### src/rtl/tlc_pkg.sv
// Shared types and default timings for the traffic-light phase scheduler.
package tlc_pkg;

    // Light codes driven on TL_main / TL_side / TL_turn (code 3 is never used).
    typedef enum logic [1:0] {
        LIGHT_GREEN  = 2'd0,
        LIGHT_YELLOW = 2'd1,
        LIGHT_RED    = 2'd2
    } light_t;

    // Active phase codes driven on the phase output.
    typedef enum logic [1:0] {
        PHASE_MAIN = 2'd0,
        PHASE_SIDE = 2'd1,
        PHASE_TURN = 2'd2,
        PHASE_PED  = 2'd3
    } phase_t;

    // Controller states; GREEN and YELLOW apply to whichever approach phase selects.
    typedef enum logic [1:0] {
        ST_GREEN  = 2'd0,
        ST_YELLOW = 2'd1,
        ST_ALLRED = 2'd2,
        ST_WALK   = 2'd3
    } state_t;

    // Tick timer width; the timer saturates at its all-ones value.
    localparam int TIMER_W = 6;
    // Durations are compared one bit wider than the timer so timer+1 never wraps.
    localparam int LEN_W   = TIMER_W + 1;

    // Default durations, in ticks.
    localparam int DEF_G_MAIN_PEAK = 32;
    localparam int DEF_G_MAIN_OFF  = 16;
    localparam int DEF_G_SIDE_PEAK = 32;
    localparam int DEF_G_SIDE_OFF  = 16;
    localparam int DEF_G_TURN_PEAK = 16;
    localparam int DEF_G_TURN_OFF  = 8;
    localparam int DEF_Y_TIME      = 4;
    localparam int DEF_AR_TIME     = 2;
    localparam int DEF_WALK_TIME   = 8;

    // True when the tick arriving now completes an interval of len ticks.
    function automatic logic interval_done(input logic [TIMER_W-1:0] count,
                                           input logic [LEN_W-1:0]   len);
        return ({1'b0, count} + LEN_W'(1)) == len;
    endfunction

endpackage

### src/rtl/tlc_phase_scheduler_if.sv
// Control inputs and light outputs of the phase scheduler, grouped as one bus.
interface tlc_phase_scheduler_if;

    logic       tick;
    logic       peak;
    logic       sensor1;
    logic       sensor2;
    logic       ped_req;
    logic [1:0] TL_main;
    logic [1:0] TL_side;
    logic [1:0] TL_turn;
    logic       ped_walk;
    logic [1:0] phase;

    // Environment side: drives timing/demand, observes the lights.
    modport master (
        output tick, peak, sensor1, sensor2, ped_req,
        input  TL_main, TL_side, TL_turn, ped_walk, phase
    );

    // Controller side.
    modport slave (
        input  tick, peak, sensor1, sensor2, ped_req,
        output TL_main, TL_side, TL_turn, ped_walk, phase
    );

endinterface

### src/rtl/tlc_tick_timer.sv
// Saturating tick counter: clears on request, advances only on tick.
module tlc_tick_timer
    import tlc_pkg::*;
(
    input  logic               clk,
    input  logic               reset,
    input  logic               clear,
    input  logic               tick,
    output logic [TIMER_W-1:0] count
);

    localparam logic [TIMER_W-1:0] COUNT_MAX = '1;

    // Count ticks spent in the current interval; clear has priority over tick.
    always_ff @(posedge clk or posedge reset) begin
        // NOTE: sequential state is written with <= so every flop samples pre-edge values.
        if (reset) begin
            count <= '0;
        end else if (clear) begin
            count <= '0;
        end else if (tick && (count != COUNT_MAX)) begin
            count <= count + 1'b1;
        end
    end

endmodule

### src/rtl/tlc_phase_scheduler.sv
// Traffic-light phase scheduler: main -> side -> turn rotation with demand
// skipping, optional pedestrian WALK, and peak/off-peak green lengths.
module tlc_phase_scheduler
    import tlc_pkg::*;
#(
    parameter int G_MAIN_PEAK = DEF_G_MAIN_PEAK,
    parameter int G_MAIN_OFF  = DEF_G_MAIN_OFF,
    parameter int G_SIDE_PEAK = DEF_G_SIDE_PEAK,
    parameter int G_SIDE_OFF  = DEF_G_SIDE_OFF,
    parameter int G_TURN_PEAK = DEF_G_TURN_PEAK,
    parameter int G_TURN_OFF  = DEF_G_TURN_OFF,
    parameter int Y_TIME      = DEF_Y_TIME,
    parameter int AR_TIME     = DEF_AR_TIME,
    parameter int WALK_TIME   = DEF_WALK_TIME
)
(
    input  logic                  clk,
    input  logic                  reset,
    tlc_phase_scheduler_if.slave  bus
);

    localparam logic [LEN_W-1:0] L_MAIN_PEAK = LEN_W'(G_MAIN_PEAK);
    localparam logic [LEN_W-1:0] L_MAIN_OFF  = LEN_W'(G_MAIN_OFF);
    localparam logic [LEN_W-1:0] L_SIDE_PEAK = LEN_W'(G_SIDE_PEAK);
    localparam logic [LEN_W-1:0] L_SIDE_OFF  = LEN_W'(G_SIDE_OFF);
    localparam logic [LEN_W-1:0] L_TURN_PEAK = LEN_W'(G_TURN_PEAK);
    localparam logic [LEN_W-1:0] L_TURN_OFF  = LEN_W'(G_TURN_OFF);
    localparam logic [LEN_W-1:0] L_YELLOW    = LEN_W'(Y_TIME);
    localparam logic [LEN_W-1:0] L_ALLRED    = LEN_W'(AR_TIME);
    localparam logic [LEN_W-1:0] L_WALK      = LEN_W'(WALK_TIME);

    // Green length of an approach for the given traffic mode.
    function automatic logic [LEN_W-1:0] green_len_for(input phase_t p, input logic pk);
        logic [LEN_W-1:0] len;
        unique case (p)
            PHASE_SIDE: len = pk ? L_SIDE_PEAK : L_SIDE_OFF;
            PHASE_TURN: len = pk ? L_TURN_PEAK : L_TURN_OFF;
            default:    len = pk ? L_MAIN_PEAK : L_MAIN_OFF;
        endcase
        return len;
    endfunction

    state_t             state_q, state_nxt;
    phase_t             phase_q, phase_nxt;
    logic [LEN_W-1:0]   glen_q;
    logic [LEN_W-1:0]   cur_len;
    logic               fresh_q;
    logic               ped_lat_q;
    logic               restart;
    logic               timer_clear;
    logic               walk_entry;
    logic               green_entry;
    logic               side_ok;
    logic               turn_ok;
    logic               main_demand;
    logic [TIMER_W-1:0] timer_count;

    light_t tl_main, tl_side, tl_turn, active_light;
    logic   ped_walk_d;

    tlc_tick_timer u_timer (
        .clk   (clk),
        .reset (reset),
        .clear (timer_clear),
        .tick  (bus.tick),
        .count (timer_count)
    );

    assign side_ok     = bus.sensor1 | bus.peak;
    assign turn_ok     = bus.sensor2 | bus.peak;
    assign main_demand = side_ok | turn_ok | ped_lat_q;

    // The first GREEN cycle samples peak; afterwards the latched length holds.
    assign cur_len = fresh_q ? green_len_for(phase_q, bus.peak) : glen_q;

    // Next-state logic: interval expiry, phase rotation with skipping, WALK insertion.
    always_comb begin
        // NOTE: every combinational output gets a default first so no path infers a latch.
        state_nxt = state_q;
        phase_nxt = phase_q;
        restart   = 1'b0;
        unique case (state_q)
            ST_GREEN: begin
                if (bus.tick && interval_done(timer_count, cur_len)) begin
                    if ((phase_q != PHASE_MAIN) || main_demand) begin
                        state_nxt = ST_YELLOW;
                    end else begin
                        restart = 1'b1;
                    end
                end
            end
            ST_YELLOW: begin
                if (bus.tick && interval_done(timer_count, L_YELLOW)) begin
                    state_nxt = ST_ALLRED;
                end
            end
            ST_ALLRED: begin
                if (bus.tick && interval_done(timer_count, L_ALLRED)) begin
                    state_nxt = ST_GREEN;
                    phase_nxt = PHASE_MAIN;
                    unique case (phase_q)
                        PHASE_MAIN: begin
                            if (side_ok) begin
                                phase_nxt = PHASE_SIDE;
                            end else if (turn_ok) begin
                                phase_nxt = PHASE_TURN;
                            end else if (ped_lat_q) begin
                                state_nxt = ST_WALK;
                                phase_nxt = PHASE_PED;
                            end
                        end
                        PHASE_SIDE: begin
                            if (turn_ok) begin
                                phase_nxt = PHASE_TURN;
                            end else if (ped_lat_q) begin
                                state_nxt = ST_WALK;
                                phase_nxt = PHASE_PED;
                            end
                        end
                        default: begin
                            if (ped_lat_q) begin
                                state_nxt = ST_WALK;
                                phase_nxt = PHASE_PED;
                            end
                        end
                    endcase
                end
            end
            default: begin
                if (bus.tick && interval_done(timer_count, L_WALK)) begin
                    state_nxt = ST_GREEN;
                    phase_nxt = PHASE_MAIN;
                end
            end
        endcase
    end

    assign timer_clear = (state_nxt != state_q) || restart;
    assign walk_entry  = (state_nxt == ST_WALK) && (state_q != ST_WALK);
    assign green_entry = (state_nxt == ST_GREEN) && ((state_q != ST_GREEN) || restart);

    // State, phase, green-length latch and pedestrian request latch.
    always_ff @(posedge clk or posedge reset) begin
        if (reset) begin
            state_q   <= ST_GREEN;
            phase_q   <= PHASE_MAIN;
            glen_q    <= L_MAIN_OFF;
            fresh_q   <= 1'b1;
            ped_lat_q <= 1'b0;
        end else begin
            state_q   <= state_nxt;
            phase_q   <= phase_nxt;
            glen_q    <= cur_len;
            fresh_q   <= green_entry;
            // A new press wins over the clear caused by entering WALK.
            ped_lat_q <= bus.ped_req | (ped_lat_q & ~walk_entry);
        end
    end

    // Light decode from registered state only, so reset reaches the lights at once.
    always_comb begin
        tl_main      = LIGHT_RED;
        tl_side      = LIGHT_RED;
        tl_turn      = LIGHT_RED;
        ped_walk_d   = 1'b0;
        active_light = LIGHT_RED;
        unique case (state_q)
            ST_GREEN:  active_light = LIGHT_GREEN;
            ST_YELLOW: active_light = LIGHT_YELLOW;
            ST_WALK:   ped_walk_d   = 1'b1;
            default:   active_light = LIGHT_RED;
        endcase
        unique case (phase_q)
            PHASE_MAIN: tl_main = active_light;
            PHASE_SIDE: tl_side = active_light;
            PHASE_TURN: tl_turn = active_light;
            default:    tl_main = LIGHT_RED;
        endcase
    end

    assign bus.TL_main  = tl_main;
    assign bus.TL_side  = tl_side;
    assign bus.TL_turn  = tl_turn;
    assign bus.ped_walk = ped_walk_d;
    assign bus.phase    = phase_q;

endmodule

### src/flat_wrapper.sv
// flat-port wrapper written by rule: the top's interface ports become plain ports
module tlc_phase_scheduler_flat import tlc_pkg::*;
#(
    parameter int G_MAIN_PEAK = DEF_G_MAIN_PEAK,
    parameter int G_MAIN_OFF  = DEF_G_MAIN_OFF,
    parameter int G_SIDE_PEAK = DEF_G_SIDE_PEAK,
    parameter int G_SIDE_OFF  = DEF_G_SIDE_OFF,
    parameter int G_TURN_PEAK = DEF_G_TURN_PEAK,
    parameter int G_TURN_OFF  = DEF_G_TURN_OFF,
    parameter int Y_TIME      = DEF_Y_TIME,
    parameter int AR_TIME     = DEF_AR_TIME,
    parameter int WALK_TIME   = DEF_WALK_TIME
)
  (clk, reset, bus_tick, bus_peak, bus_sensor1, bus_sensor2, bus_ped_req, bus_TL_main, bus_TL_side, bus_TL_turn, bus_ped_walk, bus_phase);
  tlc_phase_scheduler_if bus_i ();
  input  logic clk;
  input  logic reset;
  input wire logic [$bits(bus_i.tick)-1:0] bus_tick;
  input wire logic [$bits(bus_i.peak)-1:0] bus_peak;
  input wire logic [$bits(bus_i.sensor1)-1:0] bus_sensor1;
  input wire logic [$bits(bus_i.sensor2)-1:0] bus_sensor2;
  input wire logic [$bits(bus_i.ped_req)-1:0] bus_ped_req;
  output wire logic [$bits(bus_i.TL_main)-1:0] bus_TL_main;
  output wire logic [$bits(bus_i.TL_side)-1:0] bus_TL_side;
  output wire logic [$bits(bus_i.TL_turn)-1:0] bus_TL_turn;
  output wire logic [$bits(bus_i.ped_walk)-1:0] bus_ped_walk;
  output wire logic [$bits(bus_i.phase)-1:0] bus_phase;
  assign bus_i.tick = bus_tick;
  assign bus_i.peak = bus_peak;
  assign bus_i.sensor1 = bus_sensor1;
  assign bus_i.sensor2 = bus_sensor2;
  assign bus_i.ped_req = bus_ped_req;
  assign bus_TL_main = bus_i.TL_main;
  assign bus_TL_side = bus_i.TL_side;
  assign bus_TL_turn = bus_i.TL_turn;
  assign bus_ped_walk = bus_i.ped_walk;
  assign bus_phase = bus_i.phase;
  tlc_phase_scheduler #(.G_MAIN_PEAK(G_MAIN_PEAK), .G_MAIN_OFF(G_MAIN_OFF), .G_SIDE_PEAK(G_SIDE_PEAK), .G_SIDE_OFF(G_SIDE_OFF), .G_TURN_PEAK(G_TURN_PEAK), .G_TURN_OFF(G_TURN_OFF), .Y_TIME(Y_TIME), .AR_TIME(AR_TIME), .WALK_TIME(WALK_TIME)) u_core (.clk(clk), .reset(reset), .bus(bus_i));
endmodule
### config.mk
export PLATFORM = asap7
export DESIGN_NAME = tlc_phase_scheduler_flat
export DESIGN_NICKNAME = d
export VERILOG_FILES = /design/src/rtl/tlc_pkg.sv /design/src/rtl/tlc_phase_scheduler_if.sv /design/src/rtl/tlc_tick_timer.sv /design/src/rtl/tlc_phase_scheduler.sv /design/src/flat_wrapper.sv
export SDC_FILE = /design/constraint.sdc
export NUM_CORES = 1
export LEC_CHECK = 0
export ABC_CLOCK_PERIOD_IN_PS = 800
export BUFFER_PORTS_ARGS = -buffer_cell BUFx4_ASAP7_75t_R
export CORE_ASPECT_RATIO = 1.1
export CORE_UTILIZATION = 50
export CORNER = WC
export CTS_CLUSTER_SIZE = 12
export DETAILED_ROUTE_END_ITERATION = 8
export PLACE_DENSITY = 0.71
export REMOVE_ABC_BUFFERS = 1
export SYNTH_ARGS = -nofsm -noshare
export SYNTH_HDL_FRONTEND = slang
export SYNTH_HIERARCHICAL = 1
export SYNTH_MINIMUM_KEEP_SIZE = 0
export SYNTH_SLANG_ARGS = --single-unit
### constraint.sdc
# times in ps, capacitances in fF
create_clock -name clk -period 800 [get_ports clk]
set_clock_uncertainty 10 [all_clocks]
set_input_delay 160 -clock clk [delete_from_list [all_inputs] [get_ports clk]]
set_output_delay 160 -clock clk [all_outputs]
set_load 1 [all_outputs]
**Word level (Yosys, flattened, before mapping)**

Index checks and enable logic that the tools add are counted.

- Register bits: 19
- Output and inout port bits: 9

- Eq/ne operators: 14
- Reduce and logical (&&, ||, !) cells: 19
- Bitwise gates (word level): 8
- $add $sub $neg: 2
- Mux-type cells: 30

Operators with widths:

| operator | number |
|---|---|
| 2-to-1 mux 2 bit | 15 |
| 2-to-1 mux 6 bit | 3 |
| one-hot mux 2 bit (2 select lines) | 4 |
| 2-to-1 mux 7 bit | 2 |
| equality test 2 bit, second input constant | 4 |
| nonzero test 2 bit | 4 |
| adder 6 x 1 -> 7 bit, second input constant | 1 |
| equality test 7 x 2 -> 1 bit, second input constant | 1 |
| equality test 7 x 3 -> 1 bit, second input constant | 1 |
| equality test 7 x 4 -> 1 bit, second input constant | 1 |
| equality test 7 bit | 1 |
| logical AND 1 bit | 7 |
| adder 6 x 1 -> 6 bit, second input constant | 1 |
| logical NOT 2 bit | 3 |
| inequality test 6 bit, second input constant | 1 |
| one-hot mux 2 bit (3 select lines) | 1 |
| 2-to-1 mux 5 bit | 1 |
| OR 1 bit | 5 |
| equality test 2 x 1 -> 1 bit, second input constant | 2 |
| 2-to-1 mux 1 bit | 4 |
| logical OR 1 bit | 3 |
| AND reduction 3 bit | 1 |
| inequality test 2 x 1 -> 1 bit, second input constant | 1 |
| inequality test 2 bit | 1 |
| other kinds (4) | 5 |

**Longest topological paths before layout**

Gate-level depths: netlist of run 1.

- Word-level depth: 12
- Depth in mapped cells: 13

**By module**

Netlist of run 1, hierarchy kept.

Modules (own cells, without submodules):

| module | area an instance (um^2) | cells each | times used |
|---|---|---|---|
| tlc_phase_scheduler | 17.715 | 148 | 1 |
| tlc_tick_timer | 5.088 | 36 | 1 |

**Worst setup path before layout of run 1**

Ideal clock, no wire load.

- Path kind: in2reg
- From: input bus_peak
- To: register u_core.u_timer.count[5]
- Path slack: 157.8 ps
- Arrival: 598.0 ps
- Buffers on the path: 1
- Data required time: 755.8 ps
- Stages on the path: 11
- Cells stage by stage: OR4x1 -> OA21x2 -> INVx4 -> XNOR2x1 -> OA211x2 -> OR5x1 -> AND4x1 -> OR3x2 -> BUFx2 -> INVx1 -> OA21x2

- Word-level cells in the longest chain between the ends: 10

Ends and longest elaborated chain:

| what | RTL line | source |
|---|---|---|
| from (decl) | flat_wrapper.sv:19 | `input wire logic [$bits(bus_i.peak)-1:0] bus_peak;` |
| 2-to-1 mux 5 bit * | tlc_phase_scheduler.sv:37 | `PHASE_TURN: len = pk ? L_TURN_PEAK : L_TURN_OFF;` |
| 2-to-1 mux 7 bit * | -- |  |
| 2-to-1 mux 7 bit * | tlc_phase_scheduler.sv:74 | `assign cur_len = fresh_q ? green_len_for(phase_q, bus.peak) : glen_q;` |
| net u_core.cur_len[3] | tlc_phase_scheduler.sv:46 | `logic [LEN_W-1:0] cur_len;` |
| equality test 7 bit * | tlc_pkg.sv:46 | `return ({1'b0, count} + LEN_W'(1)) == len;` |
| logical AND 1 bit * | tlc_phase_scheduler.sv:84 | `if (bus.tick && interval_done(timer_count, cur_len)) begin` |
| 2-to-1 mux 2 bit | tlc_phase_scheduler.sv:84 |  |
| one-hot mux 2 bit (3 select lines) | tlc_phase_scheduler.sv:82 | `unique case (state_q)` |
| inequality test 2 bit | tlc_phase_scheduler.sv:138 | `assign timer_clear = (state_nxt != state_q) \|\| restart;` |
| logical OR 1 bit * | tlc_phase_scheduler.sv:138 |  |
| net u_core.timer_clear | tlc_phase_scheduler.sv:50 | `logic timer_clear;` |
| 2-to-1 mux 6 bit or nonzero test 2 bit (tied branches) | -- |  |
| to (signal assigned) | tlc_tick_timer.sv:22 | `count <= count + 1'b1;` |
| to (decl) | tlc_tick_timer.sv:9 | `output logic [TIMER_W-1:0] count` |

Mark *: on every way through the listed nets, which the timed path passes. The rest lies on a longest branch.
A chain may end at the register's enable or synchronous reset.

**Worst setup path after layout of run 1**

- From: register u_core.phase_q[0], in the netlist u_core/bus.phase[0]
- To: register u_core.u_timer.count[5]

- Word-level cells in the longest chain between the ends: 10

Ends and longest elaborated chain:

| what | RTL line | source |
|---|---|---|
| from (decl) | tlc_phase_scheduler.sv:44 | `phase_t phase_q, phase_nxt;` |
| from (signal assigned) | tlc_phase_scheduler.sv:152 | `phase_q <= phase_nxt;` |
| equality test 2 bit * | tlc_phase_scheduler.sv:35 | `unique case (p)` |
| 2-to-1 mux 7 bit * | -- |  |
| 2-to-1 mux 7 bit * | tlc_phase_scheduler.sv:74 |  |
| net u_core.cur_len[3] | tlc_phase_scheduler.sv:46 |  |
| equality test 7 bit * | tlc_pkg.sv:46 |  |
| logical AND 1 bit * | tlc_phase_scheduler.sv:84 |  |
| 2-to-1 mux 2 bit | tlc_phase_scheduler.sv:84 |  |
| one-hot mux 2 bit (3 select lines) | tlc_phase_scheduler.sv:82 |  |
| inequality test 2 bit | tlc_phase_scheduler.sv:138 |  |
| logical OR 1 bit * | tlc_phase_scheduler.sv:138 |  |
| net u_core.timer_clear | tlc_phase_scheduler.sv:50 |  |
| 2-to-1 mux 6 bit or nonzero test 2 bit (tied branches) | -- |  |

Marks and branches as above.

==> results of run 1 <==
final cells by class:
cell class	instances	area [µm²]	share of cell area, %
multi-input cells	120	12.6	48.8
flip-flops and latches	19	7.20	27.8
repair buffers	16	1.60	6.19
well taps	50	1.46	5.62
clock buffers	4	0.423	1.63
inverters	34	1.76	6.81
tie cells	19	0.831	3.21
per-layer routing:
layer	routed length, µm	vias to the layer above	track usage (%)
M1	-	679	-
M2	156	956	15.9
M3	242	89	17.1
M4	34	9	2.40
M5	6	0	1.41
M6	0	0	0
M7	0	-	0
power breakdown:
part	internal [mW]	switching (mW)	leakage (nW)
sequential	0.0272	0.0128	40.5
clock	0.00712	0.00717	7.07
combinational	0.0413	0.0406	219
total	0.0757	0.0606	267
through the flow:
| step | total power, mW | hold WS, ps | util (%) | cells | cell area [µm²] |
|---|---|---|---|---|---|
| 2_1_floorplan | 0.105 | 87.2 | - | 192 | 22.4 |
| 3_3_place_gp | 0.121 | 93.5 | 59.3 | 258 | 25.5 |
| 3_5_place_dp | 0.122 | 95.8 | 59.3 | 258 | 25.5 |
| 4_1_cts | 0.136 | 94.9 | 60.3 | 262 | 25.9 |
| 5_1_grt | 0.142 | 94.1 | 60.3 | 262 | 25.9 |
| 6_report | 0.137 | 94.7 | 60.3 | 262 | 25.9 |
registers in the layout, indices dropped and copies added (netlist names):
signal	count
u_core/u_timer/count	6
u_core/state_q	2
u_core/ped_lat_q	1
u_core/glen_q	7
u_core/fresh_q	1
u_core/bus.phase	2
cells by family after synthesis:
logic type,synth area share [%]
simple gates,33.5
flops,31.6
buf+inv,12.6
other cells,0.384
xor+xnor,1.47
compound gates,20.5
synthesized netlist by cell type, drive strengths merged:
library cell,instances,area [µm²]
AND2,11,0.962
AND3,16,1.40
AND4,9,0.933
AND5,5,0.583
AO21,10,0.875
AO211,1,0.233
AO221,1,0.146
AO222,1,0.175
AOI21,2,0.233
AOI211,6,1.05
BUF,9,1.11
DFFASRHQN,19,7.20
INV,34,1.76
NAND2,7,0.612
NOR2,8,0.700
NOR3,2,0.321
OA21,9,0.919
OA211,4,0.467
OA31,1,0.219
OAI21,3,0.350
OR2,4,0.350
OR3,9,0.802
OR4,5,0.510
OR5,4,0.467
TIEHI,2,0.0875
XNOR2,1,0.175
XOR2,1,0.160
cell usage in the layout (no fill, tap or decap), types with 5 or more instances in the layout:
cell and count:
INVx1_ASAP7_75t_R 28, OR4x1_ASAP7_75t_R 5, TIEHIx1_ASAP7_75t_R 19, NOR2x1_ASAP7_75t_R 8
AND5x1_ASAP7_75t_R 5, AND4x1_ASAP7_75t_R 8, BUFx4_ASAP7_75t_R 15, AOI211x1_ASAP7_75t_R 6
DFFASRHQNx1_ASAP7_75t_R 19, AND3x1_ASAP7_75t_R 16, OA21x2_ASAP7_75t_R 9, NAND2x1_ASAP7_75t_R 7
AO21x1_ASAP7_75t_R 10, AND2x2_ASAP7_75t_R 11, OR3x1_ASAP7_75t_R 8
how the worst min path moves through the flow:
stage                                          end  slack, ps
2_1_floorplan  u_core/u_timer/count[4]$_DFFE_PP0P_         87
6_report       u_core/u_timer/count[4]$_DFFE_PP0P_         95
4_1_cts        u_core/u_timer/count[4]$_DFFE_PP0P_         95
3_3_place_gp   u_core/u_timer/count[4]$_DFFE_PP0P_         93
3_5_place_dp   u_core/u_timer/count[4]$_DFFE_PP0P_         96
5_1_grt        u_core/u_timer/count[1]$_DFFE_PP0P_         94
==> summary.md, run 1 <==
The run finished with clean final reports. Global routing used 7.67% of the available tracks. The via density per instance is 6.61. Fraction of final layout cells with drive strength greater than 1: 28.3%. The run gives 249 as the final-layout fill cell count. The TritonCTS buffer count was 3; the placer congestion estimate was 0.525. The biggest cell delay along the critical path is 171 ps. The run gives 34 as the Yosys warning count. The most prevalent standard cell on the critical path is OA21x2_ASAP7_75t_R. Summed over all layers, the routed wires come to 440 µm. The violation count after the first detailed-route iteration was 68; the number of register bits inferred by synthesis was 19. Across the run, the number of max-cap violations was 0. Reg-to-reg critical path endpoint: u_core/u_timer/count[5]$_DFFE_PP0P_. In this run the worst path has a maximum fanout of 9. In this run, distinct cell masters in the synthesized netlist total 36. The number of gates given a new drive strength after cts came out at 0. Entering global routing, the biggest net connects 14 pins. After clock tree synthesis, the setup repair step added 0 buffers.

After clock tree synthesis, the clock-pin slew on the worst setup and hold paths is 57 ps. The leakage power of the design is 267 nW, and the total number of vias is 1733. Relative to the synthesized area, the layout overhead comes to 13.7%. The run gives 0 ps as the setup TNS after final layout. The area of the die was 76.6 µm²; the power density over cell area was 5270 nW/µm². Among cell families on the critical path, the largest total delay comes from simple AND/OR/NAND/NOR gates.

Setup repair after global routing left no endpoint under its margin. At the end of the flow, the number of nets in the layout was 220. The die boundary height was 9.08 µm; the global route total overflow was 0. The worst setup path is of the flip-flop to flip-flop kind.

The mapped netlist covers 22.8 µm². The worst-case IR drop observed on VDD is 0.000968 V. At the placement stage, the worst setup path has a slack of 117 ps. The number of inserted diodes was 0. The tools report the launching element of the worst setup path as u_core/bus.phase[0]$_DFFE_PP0P_.

For the headroom to the max-slew limit, the log shows 37.7%. The start point of the worst hold path was u_core/u_timer/count[4]$_DFFE_PP0P_. The tools report the number of slew-limit violations in the final report as 0. The tools report the nature of the critical path endpoint as a flip-flop. In this run the deepest clock path goes through 2 buffers.

The logs give 0 for the number of hold buffers added after CTS and 833 ps for the required time reported for the critical path endpoint. After detailed routing, the average wire length per cell comes to 1.68 µm. The count of buffers added on input and output ports is 15. For this run, design rule violations remaining after detail routing come to 0. The fraction of the cycle the final worst path needs was 84.5%. The cell count of the worst hold path is 1. Subtracting the final worst setup slack from the clock period gives 676 ps.

The part of the Yosys area used for sequential elements was 31.6%; the mean instance size in the synthesized netlist was 0.124 µm². STA classifies the critical path startpoint as a flip-flop. The effective utilization at floorplan came out at 53.0%. TritonCTS built the clock tree. The tools report the clock tree root buffer cell as BUFx2_ASAP7_75t_R. The post-detailed-route count of antenna-violating nets is 0. For the maximum operating frequency, the log shows 1480 MHz. The placeable core region was 43.0 µm²; the final setup violation count was 0. The cell row count came out at 25. The capturing instance or port of the critical path is u_core/u_timer/count[5]$_DFFE_PP0P_. Before antenna repair, the detailed router went through 3 iterations. Clock latency on the worst-skew pair, taken at its later pin, is 70 ps. The run gives 124 ps as the register-to-register setup slack.

Together, buffers and inverters on the worst path number 3. The number of levels the H-tree was split into is 1, and the final HPWL from detailed placement is 350 µm. The floorplan step set the die width to 8.44 µm. In this run the critical register-to-register path is launched from u_core/bus.phase[0]$_DFFE_PP0P_.

The CTS sink count is 19. Pin placement for this block handled 16 I/O pins. Traced cell by cell, the critical path runs through INVx11 > OR4x1 > OA21x2 > INVx4 > XNOR2x1 > OA211x2 > OR5x1 > AND4x1 > OR3x2 > INVx1 > OA21x2. The class of the most critical hold timing path is flip-flop to flip-flop. On the critical path, the stage with the largest delay is an instance of DFFASRHQNx1_ASAP7_75t_R. The run gives 0 as the count of endpoints failing hold in the final timing report. The number of cells on the critical path works out to 11. After layout, the worst setup slack is 124 ps. The synthesized instance count came out at 184. At the worst endpoint, the arrival time is 708 ps. The slew at the pin closest to its max-slew limit is 200 ps.

Global-route wire length before repair: 743 µm. The length in cells of the worst reg-to-reg path was 11. The via count of the first global-routing pass came out at 1617.
(Power assumes the default switching activity.)
==> run 2: changes to the inputs <==
--- a/config.mk
+++ b/config.mk
@@ -5,14 +5,15 @@
 export SDC_FILE = /design/constraint.sdc
 export NUM_CORES = 1
 export LEC_CHECK = 0
-export ABC_CLOCK_PERIOD_IN_PS = 800
+export ABC_AREA = 1
+export ABC_CLOCK_PERIOD_IN_PS = 640
 export BUFFER_PORTS_ARGS = -buffer_cell BUFx4_ASAP7_75t_R
 export CORE_ASPECT_RATIO = 1.1
 export CORE_UTILIZATION = 50
 export CORNER = WC
 export CTS_CLUSTER_SIZE = 12
 export DETAILED_ROUTE_END_ITERATION = 8
-export PLACE_DENSITY = 0.71
+export PLACE_DENSITY = 0.7
 export REMOVE_ABC_BUFFERS = 1
 export SYNTH_ARGS = -nofsm -noshare
 export SYNTH_HDL_FRONTEND = slang
==> constraint.sdc (replaced) <==
# times in ps, capacitances in fF
create_clock -name clk -period 640 [get_ports clk]
set_clock_uncertainty 10 [all_clocks]
set_input_delay 128 -clock clk [delete_from_list [all_inputs] [get_ports clk]]
set_output_delay 128 -clock clk [all_outputs]
set_load 1 [all_outputs]
==> run 2 against run 1 <==
Effect of this change:
- die area grew 7.3%
- first-iteration DRC count down 57%
- area after synthesis is 9.5% higher
- register-to-register slack lost 96 ps
- combinational power grew 74%
- design area rose by 13%
- sequential power is 1% higher
- cell count increased by 16%
- sequential cell count stayed put
- global-route usage decreased by 1.4 points
- clock power shrank 5%
- critical path type unchanged
- critical endpoint is now u_core/u_timer/count[4]$_DFFE_PP0P_
- highest routed layer unchanged
==> summary.md, run 2 <==
The run finished with clean final reports. The largest area contributor in the netlist was DFFASRHQNx1_ASAP7_75t_R (unchanged). The number of buffers inserted by port buffering was 15 (unchanged); the part of the Yosys area used for sequential elements was 28.9% (was 31.6%).

The logs give 40.2% (was 37.7%) for the headroom to the max-slew limit and 0 (unchanged) for the buffer count from post-CTS setup fixing. The register-to-register setup slack was 28 ps (was 124 ps). The CTS sink count is 19 (unchanged), and the global-route wire length before repair is 665 µm (was 743 µm). The run gives 68 ps (was 70 ps) as the clock insertion delay at the later pin of the skew report. The top-area cell type share of the netlist area works out to 28.9% (was 31.6%).

The share of flip-flops with an asynchronous set or reset after synthesis is 100% (unchanged), and the slew at the pin closest to its max-slew limit is 191 ps (was 200 ps). The tools report the kind of start point of the critical path as a flip-flop (unchanged). Crit-path cells: INVx1 > NAND2x1 > NOR2x2 > NAND2x1 > INVx1 > NOR2x1 > XNOR2x2 > NAND2x1 > NOR3x1 > AOI21x1 > NAND2x1 > INVx2 > NAND3x1 > NAND2x2 (was INVx11 > OR4x1 > OA21x2 > INVx4 > XNOR2x1 > OA211x2 > OR5x1 > AND4x1 > OR3x2 > INVx1 > OA21x2).

The number of flip-flops under the largest register name is 7 (unchanged), and the aggregate routed wire length is 387 µm (was 440 µm). Area of the die: 82.2 µm² (was 76.6 µm²). The largest family of logic cells by synthesized area was simple AND/OR/NAND/NOR gates (unchanged). Signed area change from the synthesized netlist to the final layout: 17.5% (was 13.7%).

Reg-to-reg critical path endpoint: u_core/u_timer/count[4]$_DFFE_PP0P_ (was u_core/u_timer/count[5]$_DFFE_PP0P_). The tools report the synthesized instance count as 208 (was 184). Number of register bits inferred by synthesis: 19 (unchanged). Sum of M4 wire segment lengths after detailed routing: 19 µm (was 34 µm). Leading cell type in the layout, fill and taps excluded: INVx1_ASAP7_75t_R (unchanged). Fraction of the cycle the final worst path needs: 95.6% (was 84.5%). Setup repair after global routing left no endpoint under its margin. The tools report the number of levels the H-tree was split into as 1 (unchanged). For the total number of vias, the log shows 1601 (was 1733). The clock-pin slew on the worst setup and hold paths came out at 53 ps (was 57 ps). The class of the most critical hold timing path is primary input to async pin (was flip-flop to flip-flop).

The placer congestion estimate is 0.556 (was 0.525), and the simple logic cell fraction of the synthesized area is 41.8% (was 33.5%). Number of unique standard cell types used by synthesis: 25 (was 36). Registers with the most flip-flops: u_core/glen_q: 7 flops, u_core/u_timer/count: 6 flops (unchanged). The number of inserted diodes is 0 (unchanged). The average detailed-routed wire length per instance came out at 1.28 µm (was 1.68 µm).

The number of gates given a new drive strength after cts is 0 (unchanged), and the final setup violation count is 0 (unchanged). The logs give 340 µm (was 350 µm) for the final HPWL from detailed placement and 51.1% (was 53.0%) for the effective utilization at floorplan. The via count of the first global-routing pass is 1533 (was 1617). For the required time reported for the critical path endpoint, the log shows 673 ps (was 833 ps).

Top cells by area, synth: DFFASRHQNx1_ASAP7_75t_R, NOR2x1_ASAP7_75t_R, INVx1_ASAP7_75t_R (was DFFASRHQNx1_ASAP7_75t_R, AND3x1_ASAP7_75t_R, INVx1_ASAP7_75t_R). The adder-cell area share of the yosys netlist came out at 0% (unchanged). The logs give 48.8 µm² (was 43.0 µm²) for the placeable core region and 25.0 µm² (was 22.8 µm²) for the total standard cell area after synthesis. The number of slew-limit violations in the final report came out at 0 (unchanged).

The logs give 0.00150 V (was 0.000968 V) for the worst-case vdd ir drop and 3 (unchanged) for the TritonCTS buffer count. For the cell area after layout, the log shows 29.3 µm² (was 25.9 µm²). The count of endpoints failing hold in the final timing report is 0 (unchanged). The critical path's slowest cell is DFFASRHQNx1_ASAP7_75t_R (unchanged). The tools report the final core utilization as 60.1% (was 60.3%). The most prevalent standard cell on the critical path is NAND2x1_ASAP7_75t_R (was OA21x2_ASAP7_75t_R). The tools report the data arrival time of the critical path as 645 ps (was 708 ps). The count of boundary I/O pins was 16 (unchanged). Maximum operating frequency: 1630 MHz (was 1480 MHz). The run gives 0 (unchanged) as the post-detailed-route count of antenna-violating nets.

The width of the chip is 8.74 µm (was 8.44 µm), and the number of hold buffers added after CTS is 0 (unchanged). The leakage power of the design is 311 nW (was 267 nW). The critical register-to-register path startpoint was u_core/u_timer/count[2]$_DFFE_PP0P_ (was u_core/bus.phase[0]$_DFFE_PP0P_). The global route total overflow is 0 (unchanged), and the compound-cell area share of the yosys netlist is 15.4% (was 20.5%). The tools report the pin count of the biggest net entering global routing as 14 (unchanged).

The clock tree root buffer cell was BUFx2_ASAP7_75t_R (unchanged). Uppermost signal routing layer after detailed routing: M5 (unchanged). The number of maximum-capacitance violations was 0 (unchanged); the via density per instance was 5.28 (was 6.61). The run gives 67.6 ps (was 94.7 ps) as the final-layout worst hold slack. The library cell with the highest instance count after synthesis was INVx1_ASAP7_75t_R (unchanged). The critical path start-end classification was flip-flop to flip-flop (unchanged). For the placed instance area, the log shows 29.0 µm² (was 25.5 µm²). Yosys warning count: 34 (unchanged).

Largest register by flop count: u_core/glen_q (unchanged). The length in cells of the worst reg-to-reg path was 14 (was 11). Fraction of final layout cells with drive strength greater than 1: 27.7% (was 28.3%).

Shortest clock period the worst path allows after layout: 612 ps (was 676 ps). Most common library cells after synthesis: INVx1_ASAP7_75t_R, NOR2x1_ASAP7_75t_R, DFFASRHQNx1_ASAP7_75t_R, NAND2x1_ASAP7_75t_R, AND2x2_ASAP7_75t_R (was INVx1_ASAP7_75t_R, DFFASRHQNx1_ASAP7_75t_R, AND3x1_ASAP7_75t_R, AND2x2_ASAP7_75t_R, AO21x1_ASAP7_75t_R). Commonest non-fill, non-tap cells in the layout: INVx1_ASAP7_75t_R, NOR2x1_ASAP7_75t_R, NAND2x1_ASAP7_75t_R, DFFASRHQNx1_ASAP7_75t_R, TIEHIx1_ASAP7_75t_R (was INVx1_ASAP7_75t_R, DFFASRHQNx1_ASAP7_75t_R, TIEHIx1_ASAP7_75t_R, AND3x1_ASAP7_75t_R, BUFx4_ASAP7_75t_R).

Number of nets in the final layout: 257 (was 220). The run gives 2 (unchanged) as the deepest clock path buffer count. The biggest cell delay along the critical path was 95 ps (was 171 ps). TritonCTS built the clock tree. The mean instance size in the synthesized netlist was 0.120 µm² (was 0.124 µm²). The nature of the critical path endpoint is a flip-flop (unchanged). The setup TNS after final layout was 0 ps (unchanged); the synthesized-area fraction occupied by xor and xnor cells was 3.21% (was 1.47%). The tools report the iteration count of the initial detailed-routing pass as 2 (was 3). Highest fanout seen on the critical path: 6 (was 9). The length of routed wiring on M2 was 152 µm (was 156 µm). The run gives 29 (was 68) as the violation count after the first detailed-route iteration.

For the cell row count, the log shows 27 (was 25). The overall track demand over capacity in global routing is 6.28% (was 7.67%). The die boundary height works out to 9.41 µm (was 9.08 µm). The predominant post-synthesis flop cell is DFFASRHQNx1_ASAP7_75t_R (unchanged). The power density over cell area works out to 6720 nW/µm² (was 5270 nW/µm²). The detailed-routed wire length on M3 was 205 µm (was 242 µm); the number of remaining DRC errors was 0 (unchanged).
==> run 2: cell count changes after synthesis, moves of 7 or more <==
cell	change
NOR2x1_ASAP7_75t_R	+18
INVx1_ASAP7_75t_R	+16
NAND3x1_ASAP7_75t_R	+8
NOR2x2_ASAP7_75t_R	+9
OA21x2_ASAP7_75t_R	-7
NAND2x1_ASAP7_75t_R	+12
AND4x1_ASAP7_75t_R	-8
OAI21x1_ASAP7_75t_R	+11
AND3x1_ASAP7_75t_R	-12
AOI21x1_ASAP7_75t_R	+7
==> run 2: how the worst max path moves through the flow <==
| stage | startpoint | end | slack, ps | depth (start not counted) |
|---|---|---|---|---|
| 6_report | u_core/u_timer/count[2]$_DFFE_PP0P_ | u_core/u_timer/count[4]$_DFFE_PP0P_ | 28 | 14 |
| 5_1_grt | u_core/u_timer/count[2]$_DFFE_PP0P_ | u_core/u_timer/count[4]$_DFFE_PP0P_ | 3 | 14 |
| 4_1_cts | u_core/u_timer/count[2]$_DFFE_PP0P_ | u_core/u_timer/count[4]$_DFFE_PP0P_ | 22 | 14 |
| 3_5_place_dp | bus_tick | u_core/u_timer/count[4]$_DFFE_PP0P_ | 21 | 15 |
| 3_3_place_gp | bus_tick | u_core/u_timer/count[4]$_DFFE_PP0P_ | 29 | 15 |
| 2_1_floorplan | u_core/u_timer/count[0]$_DFFE_PP0P_ | u_core/u_timer/count[4]$_DFFE_PP0P_ | 30 | 14 |
==> run 2: final cells by class <==
class,count,area (µm²)
sequential,19,7.20
fill,285,19.5
multi-input combinational,136,15.1
inverter,49,2.30
clock buffer,4,0.292
tie,19,0.831
timing repair buffer,22,2.04
tap,54,1.57
==> run 2: critical path, delay by kind of cell (launching register included) <==
kind	cells	cell delay [ps]
and+or+nand+nor	9	299
buffers and inverters	3	100
DFF	1	95
xor gates and xnor gates	1	55
AOI/OAI and AO/OA	1	25
==> run 2: through the flow <==
step | instances | setup WS, ps | power (mW)
after floorplan | 223 | 30.0 | 0.165
after global placement | 299 | 28.9 | 0.184
after detailed placement | 299 | 20.9 | 0.185
after CTS | 303 | 22.3 | 0.198
after global routing | 303 | 2.63 | 0.206
final | 303 | 28.1 | 0.197
==> run 2: cell families after synthesis <==
| family | Yosys count |
|---|---|
| and+or+nand+nor | 96 |
| buffers and inverters | 51 |
| AOI/OAI and AO/OA | 35 |
| DFF | 19 |
| xor gates and xnor gates | 5 |
| other | 2 |
==> run 2: power by group <==
group / internal (mW) / switching, mW
registers: 0.0343 / 0.00616
clock network: 0.00496 / 0.00861
logic: 0.0549 / 0.0879
total: 0.0942 / 0.103
==> run 2: layer usage <==
layer,GRT usage (%),vias up
M1,-,689
M2,13.4,844
M3,13.8,57
M4,1.25,11
M5,1.84,0
M6,0,0
M7,0,-
==> run 3: changes to the inputs <==
--- a/config.mk
+++ b/config.mk
@@ -6,14 +6,13 @@
 export NUM_CORES = 1
 export LEC_CHECK = 0
 export ABC_AREA = 1
-export ABC_CLOCK_PERIOD_IN_PS = 640
+export ABC_CLOCK_PERIOD_IN_PS = 740
 export BUFFER_PORTS_ARGS = -buffer_cell BUFx4_ASAP7_75t_R
 export CORE_ASPECT_RATIO = 1.1
-export CORE_UTILIZATION = 50
+export CORE_UTILIZATION = 40
 export CORNER = WC
 export CTS_CLUSTER_SIZE = 12
 export DETAILED_ROUTE_END_ITERATION = 8
-export PLACE_DENSITY = 0.7
 export REMOVE_ABC_BUFFERS = 1
 export SYNTH_ARGS = -nofsm -noshare
 export SYNTH_HDL_FRONTEND = slang
==> constraint.sdc (replaced) <==
# times in ps, capacitances in fF
create_clock -name clk -period 740 [get_ports clk]
set_clock_uncertainty 10 [all_clocks]
set_input_delay 148 -clock clk [delete_from_list [all_inputs] [get_ports clk]]
set_output_delay 148 -clock clk [all_outputs]
set_load 0.5 [all_outputs]
==> run 3 against run 2 <==
Effect of this change:
- global-route usage fell by 0.99 points
- worst setup slack improved by 71 ps
- total power fell by 16%
- sequential share of layout area rose by 0.28 points
- via count fell by 2.8%
- die area rose by 19%
- critical path type unchanged
- critical endpoint unchanged
- largest power group unchanged
==> summary.md, run 3 (synthesized netlist as in run 2, its figures left out) <==
The flow ran to the end, and the final reports show no timing, DRC or antenna violations. The TritonCTS buffer count was 3 (unchanged); the register-to-register setup slack was 99 ps (was 28 ps). The post-layout total power was 0.166 mW (was 0.197 mW); the biggest cell delay along the critical path was 128 ps (was 95 ps).

The via count of the first global-routing pass is 1540 (was 1533). The cell count of the worst hold path came out at 1. Number of inserted diodes: 0 (unchanged). Registers with the most flip-flops: u_core/glen_q: 7 flops, u_core/u_timer/count: 6 flops (unchanged). The number of remaining DRC errors is 0 (unchanged). The final HPWL from detailed placement is 345 µm (was 340 µm).

The largest register by flop count is u_core/glen_q (unchanged). TritonCTS built the clock tree. The placeable core region was 60.4 µm² (was 48.8 µm²). The tools report the number of nets in the final layout as 250 (was 257). The logs give 0 (unchanged) for the global route total overflow and 0 (unchanged) for the count of endpoints failing hold in the final timing report.

Final core utilization: 48.0% (was 60.1%). The iteration count of the initial detailed-routing pass came out at 4 (was 2). The run gives 41.4% (was 51.1%) as the effective utilization at floorplan. The tools report the kind of start point of the critical path as a flip-flop (unchanged). The width of the chip came out at 9.53 µm (was 8.74 µm).

The tools report the headroom to the max-slew limit as 40.7% (was 40.2%). The global-route wire length before repair came out at 665 µm (unchanged). The fraction of the cycle the final worst path needs was 86.6% (was 95.6%). The critical path start-end classification was flip-flop to flip-flop (unchanged). The cell row count is 30 (was 27), and the die boundary height is 10.3 µm (was 9.41 µm). The CTS sink count is 19 (unchanged), and the required time reported for the critical path endpoint is 776 ps (was 673 ps). The tools report the violation count after the first detailed-route iteration as 12 (was 29). Final-layout fill cell count: 357 (was 285). The number of buffers inserted by port buffering is 15 (unchanged), and the clock-pin slew on the worst setup and hold paths is 49 ps (was 53 ps). For the total number of vias, the log shows 1556 (was 1601).

The family with the most delay on the worst path is simple AND/OR/NAND/NOR gates (unchanged). For the register cell area after layout, the log shows 7.20 µm² (unchanged). Commonest non-fill, non-tap cells in the layout: INVx1_ASAP7_75t_R, NOR2x1_ASAP7_75t_R, NAND2x1_ASAP7_75t_R, DFFASRHQNx1_ASAP7_75t_R, TIEHIx1_ASAP7_75t_R (unchanged). The reg-to-reg critical path endpoint was u_core/u_timer/count[4]$_DFFE_PP0P_ (unchanged). The tools report the clock tree root buffer cell as BUFx2_ASAP7_75t_R (unchanged). The run gives 0 (unchanged) as the final setup violation count. Area of the die: 98.0 µm² (was 82.2 µm²).

The logs give 0 (unchanged) for the number of slew-limit violations in the final report and 14 (unchanged) for the pin count of the biggest net entering global routing. The clock insertion delay at the later pin of the skew report is 71 ps (was 68 ps), and the number of maximum-capacitance violations is 0 (unchanged). Number of levels the H-tree was split into: 1 (unchanged). The slew at the pin closest to its max-slew limit works out to 190 ps (was 191 ps).

The startpoint identified for the worst hold timing path is u_core/glen_q[3]$_DFF_PP0_. For the overall track demand over capacity in global routing, the log shows 5.29% (was 6.28%). The tools report the count of boundary I/O pins as 16 (unchanged). Maximum operating frequency: 1560 MHz (was 1630 MHz). The average detailed-routed wire length per instance came out at 1.29 µm (was 1.28 µm). The shortest clock period the worst path allows after layout is 641 ps (was 612 ps), and the setup TNS after final layout is 0 ps (unchanged). For the deepest clock path buffer count, the log shows 2 (unchanged). Critical path's slowest cell: DFFASRHQNx1_ASAP7_75t_R (unchanged). The most prevalent standard cell on the critical path is NAND2x1_ASAP7_75t_R (unchanged). The number of cells on the critical path is 14 (unchanged).

The signed area change from the synthesized netlist to the final layout works out to 16.1% (was 17.5%). The fraction of final layout cells with drive strength greater than 1 works out to 25.6% (was 27.7%). The highest fanout seen on the critical path is 6 (unchanged).

The power density over cell area is 5730 nW/µm² (was 6720 nW/µm²), and the via density per instance is 5.15 (was 5.28). Leading cell type in the layout, fill and taps excluded: INVx1_ASAP7_75t_R (unchanged). Final-layout worst hold slack: 70.5 ps (was 67.6 ps). The buffer count from post-CTS setup fixing came out at 0 (unchanged).

The class of the most critical hold timing path was flip-flop to flip-flop (was primary input to async pin). For the placed instance area, the log shows 28.7 µm² (was 29.0 µm²). The nature of the critical path endpoint is a flip-flop (unchanged). For the aggregate routed wire length, the log shows 389 µm (was 387 µm). The area of the multi-input gates is 15.1 µm² (unchanged). The leakage power of the design was 303 nW (was 311 nW). The worst hold endpoint was u_core/glen_q[3]$_DFF_PP0_. Crit-path cells: INVx1 > NAND2x2 > OAI21x1 > NOR2x1 > NAND3x1 > AND2x2 > NAND3x1 > AOI21x1 > AOI21x1 > NAND2x1 > INVx2 > NAND2x1 > NAND2x1 > NAND2x2 (was INVx1 > NAND2x1 > NOR2x2 > NAND2x1 > INVx1 > NOR2x1 > XNOR2x2 > NAND2x1 > NOR3x1 > AOI21x1 > NAND2x1 > INVx2 > NAND3x1 > NAND2x2). Setup repair after global routing left no endpoint under its margin.

The length in cells of the worst reg-to-reg path is 14 (unchanged). For the post-detailed-route count of antenna-violating nets, the log shows 0 (unchanged). The combined buffer and inverter count along the critical path is 2 (was 3), and the placer congestion estimate is 0.536 (was 0.556). The worst-case vdd ir drop was 0.00117 V (was 0.00150 V); the number of gates given a new drive strength after cts was 0 (unchanged). Data arrival time of the critical path: 677 ps (was 645 ps). The tools report the critical register-to-register path startpoint as u_core/u_timer/count[0]$_DFFE_PP0P_ (was u_core/u_timer/count[2]$_DFFE_PP0P_). The number of hold buffers added after CTS came out at 0 (unchanged).

The number of flip-flops under the largest register name came out at 7 (unchanged). The run gives 29.0 µm² (was 29.3 µm²) as the cell area after layout.
==> run 3: cell types whose count changed in the layout (fill, tap and decap cells not counted) <==
| cell | delta |
|---|---|
| BUFx2_ASAP7_75t_R | -7 |
==> run 3: layer usage <==
layer / GRT usage [%] / routed length (µm) / up-vias
M5: 2.07 / 12 / 0
M6: 0 / 0 / 0
M3: 11.3 / 207 / 40
M7: 0 / 0 / -
M1: - / - / 675
M2: 11.2 / 153 / 830
M4: 1.02 / 16 / 11
==> run 3: report_power, final <==
part	switching, mW	internal [mW]
Clock	0.00761	0.00429
Combinational	0.0707	0.0442
Sequential	0.00919	0.0297
Total	0.0875	0.0782
==> run 3: through the flow <==
step                setup slack, ps  instances
floorplan                       130        223
global placement               92.0        298
detailed placement             92.1        298
finish                         99.1        302
global route                   62.8        302
CTS                            93.2        302
==> run 3: how the worst max path moves through the flow <==
stage / startpoint / to / slack [ps]
after CTS: u_core/u_timer/count[0]$_DFFE_PP0P_ / u_core/u_timer/count[4]$_DFFE_PP0P_ / 93
after detailed placement: bus_tick / u_core/u_timer/count[4]$_DFFE_PP0P_ / 92
final: u_core/u_timer/count[0]$_DFFE_PP0P_ / u_core/u_timer/count[4]$_DFFE_PP0P_ / 99
after global placement: bus_tick / u_core/u_timer/count[4]$_DFFE_PP0P_ / 92
after floorplan: u_core/u_timer/count[0]$_DFFE_PP0P_ / u_core/u_timer/count[4]$_DFFE_PP0P_ / 130
after global routing: u_core/u_timer/count[0]$_DFFE_PP0P_ / u_core/u_timer/count[4]$_DFFE_PP0P_ / 63
==> run 3: layout make-up <==
type / count / share of cell area (%)
multi-input cells: 136 / 52.0
flip-flops and latches: 19 / 24.8
inverters: 49 / 7.95
well taps: 60 / 6.04
repair buffers: 15 / 5.28
tie cells: 19 / 2.87
clock buffers: 4 / 1.01
==> run 3: worst register-to-register path, stage delays in order (launching register included) <==
cell,delay [ps]
DFFASRHQNx1_ASAP7_75t_R,128
INVx1_ASAP7_75t_R,61
NAND2x2_ASAP7_75t_R,35
OAI21x1_ASAP7_75t_R,38
NOR2x1_ASAP7_75t_R,45
NAND3x1_ASAP7_75t_R,38
AND2x2_ASAP7_75t_R,41
NAND3x1_ASAP7_75t_R,24
AOI21x1_ASAP7_75t_R,26
AOI21x1_ASAP7_75t_R,20
NAND2x1_ASAP7_75t_R,38
INVx2_ASAP7_75t_R,42
NAND2x1_ASAP7_75t_R,31
NAND2x1_ASAP7_75t_R,24
NAND2x2_ASAP7_75t_R,17
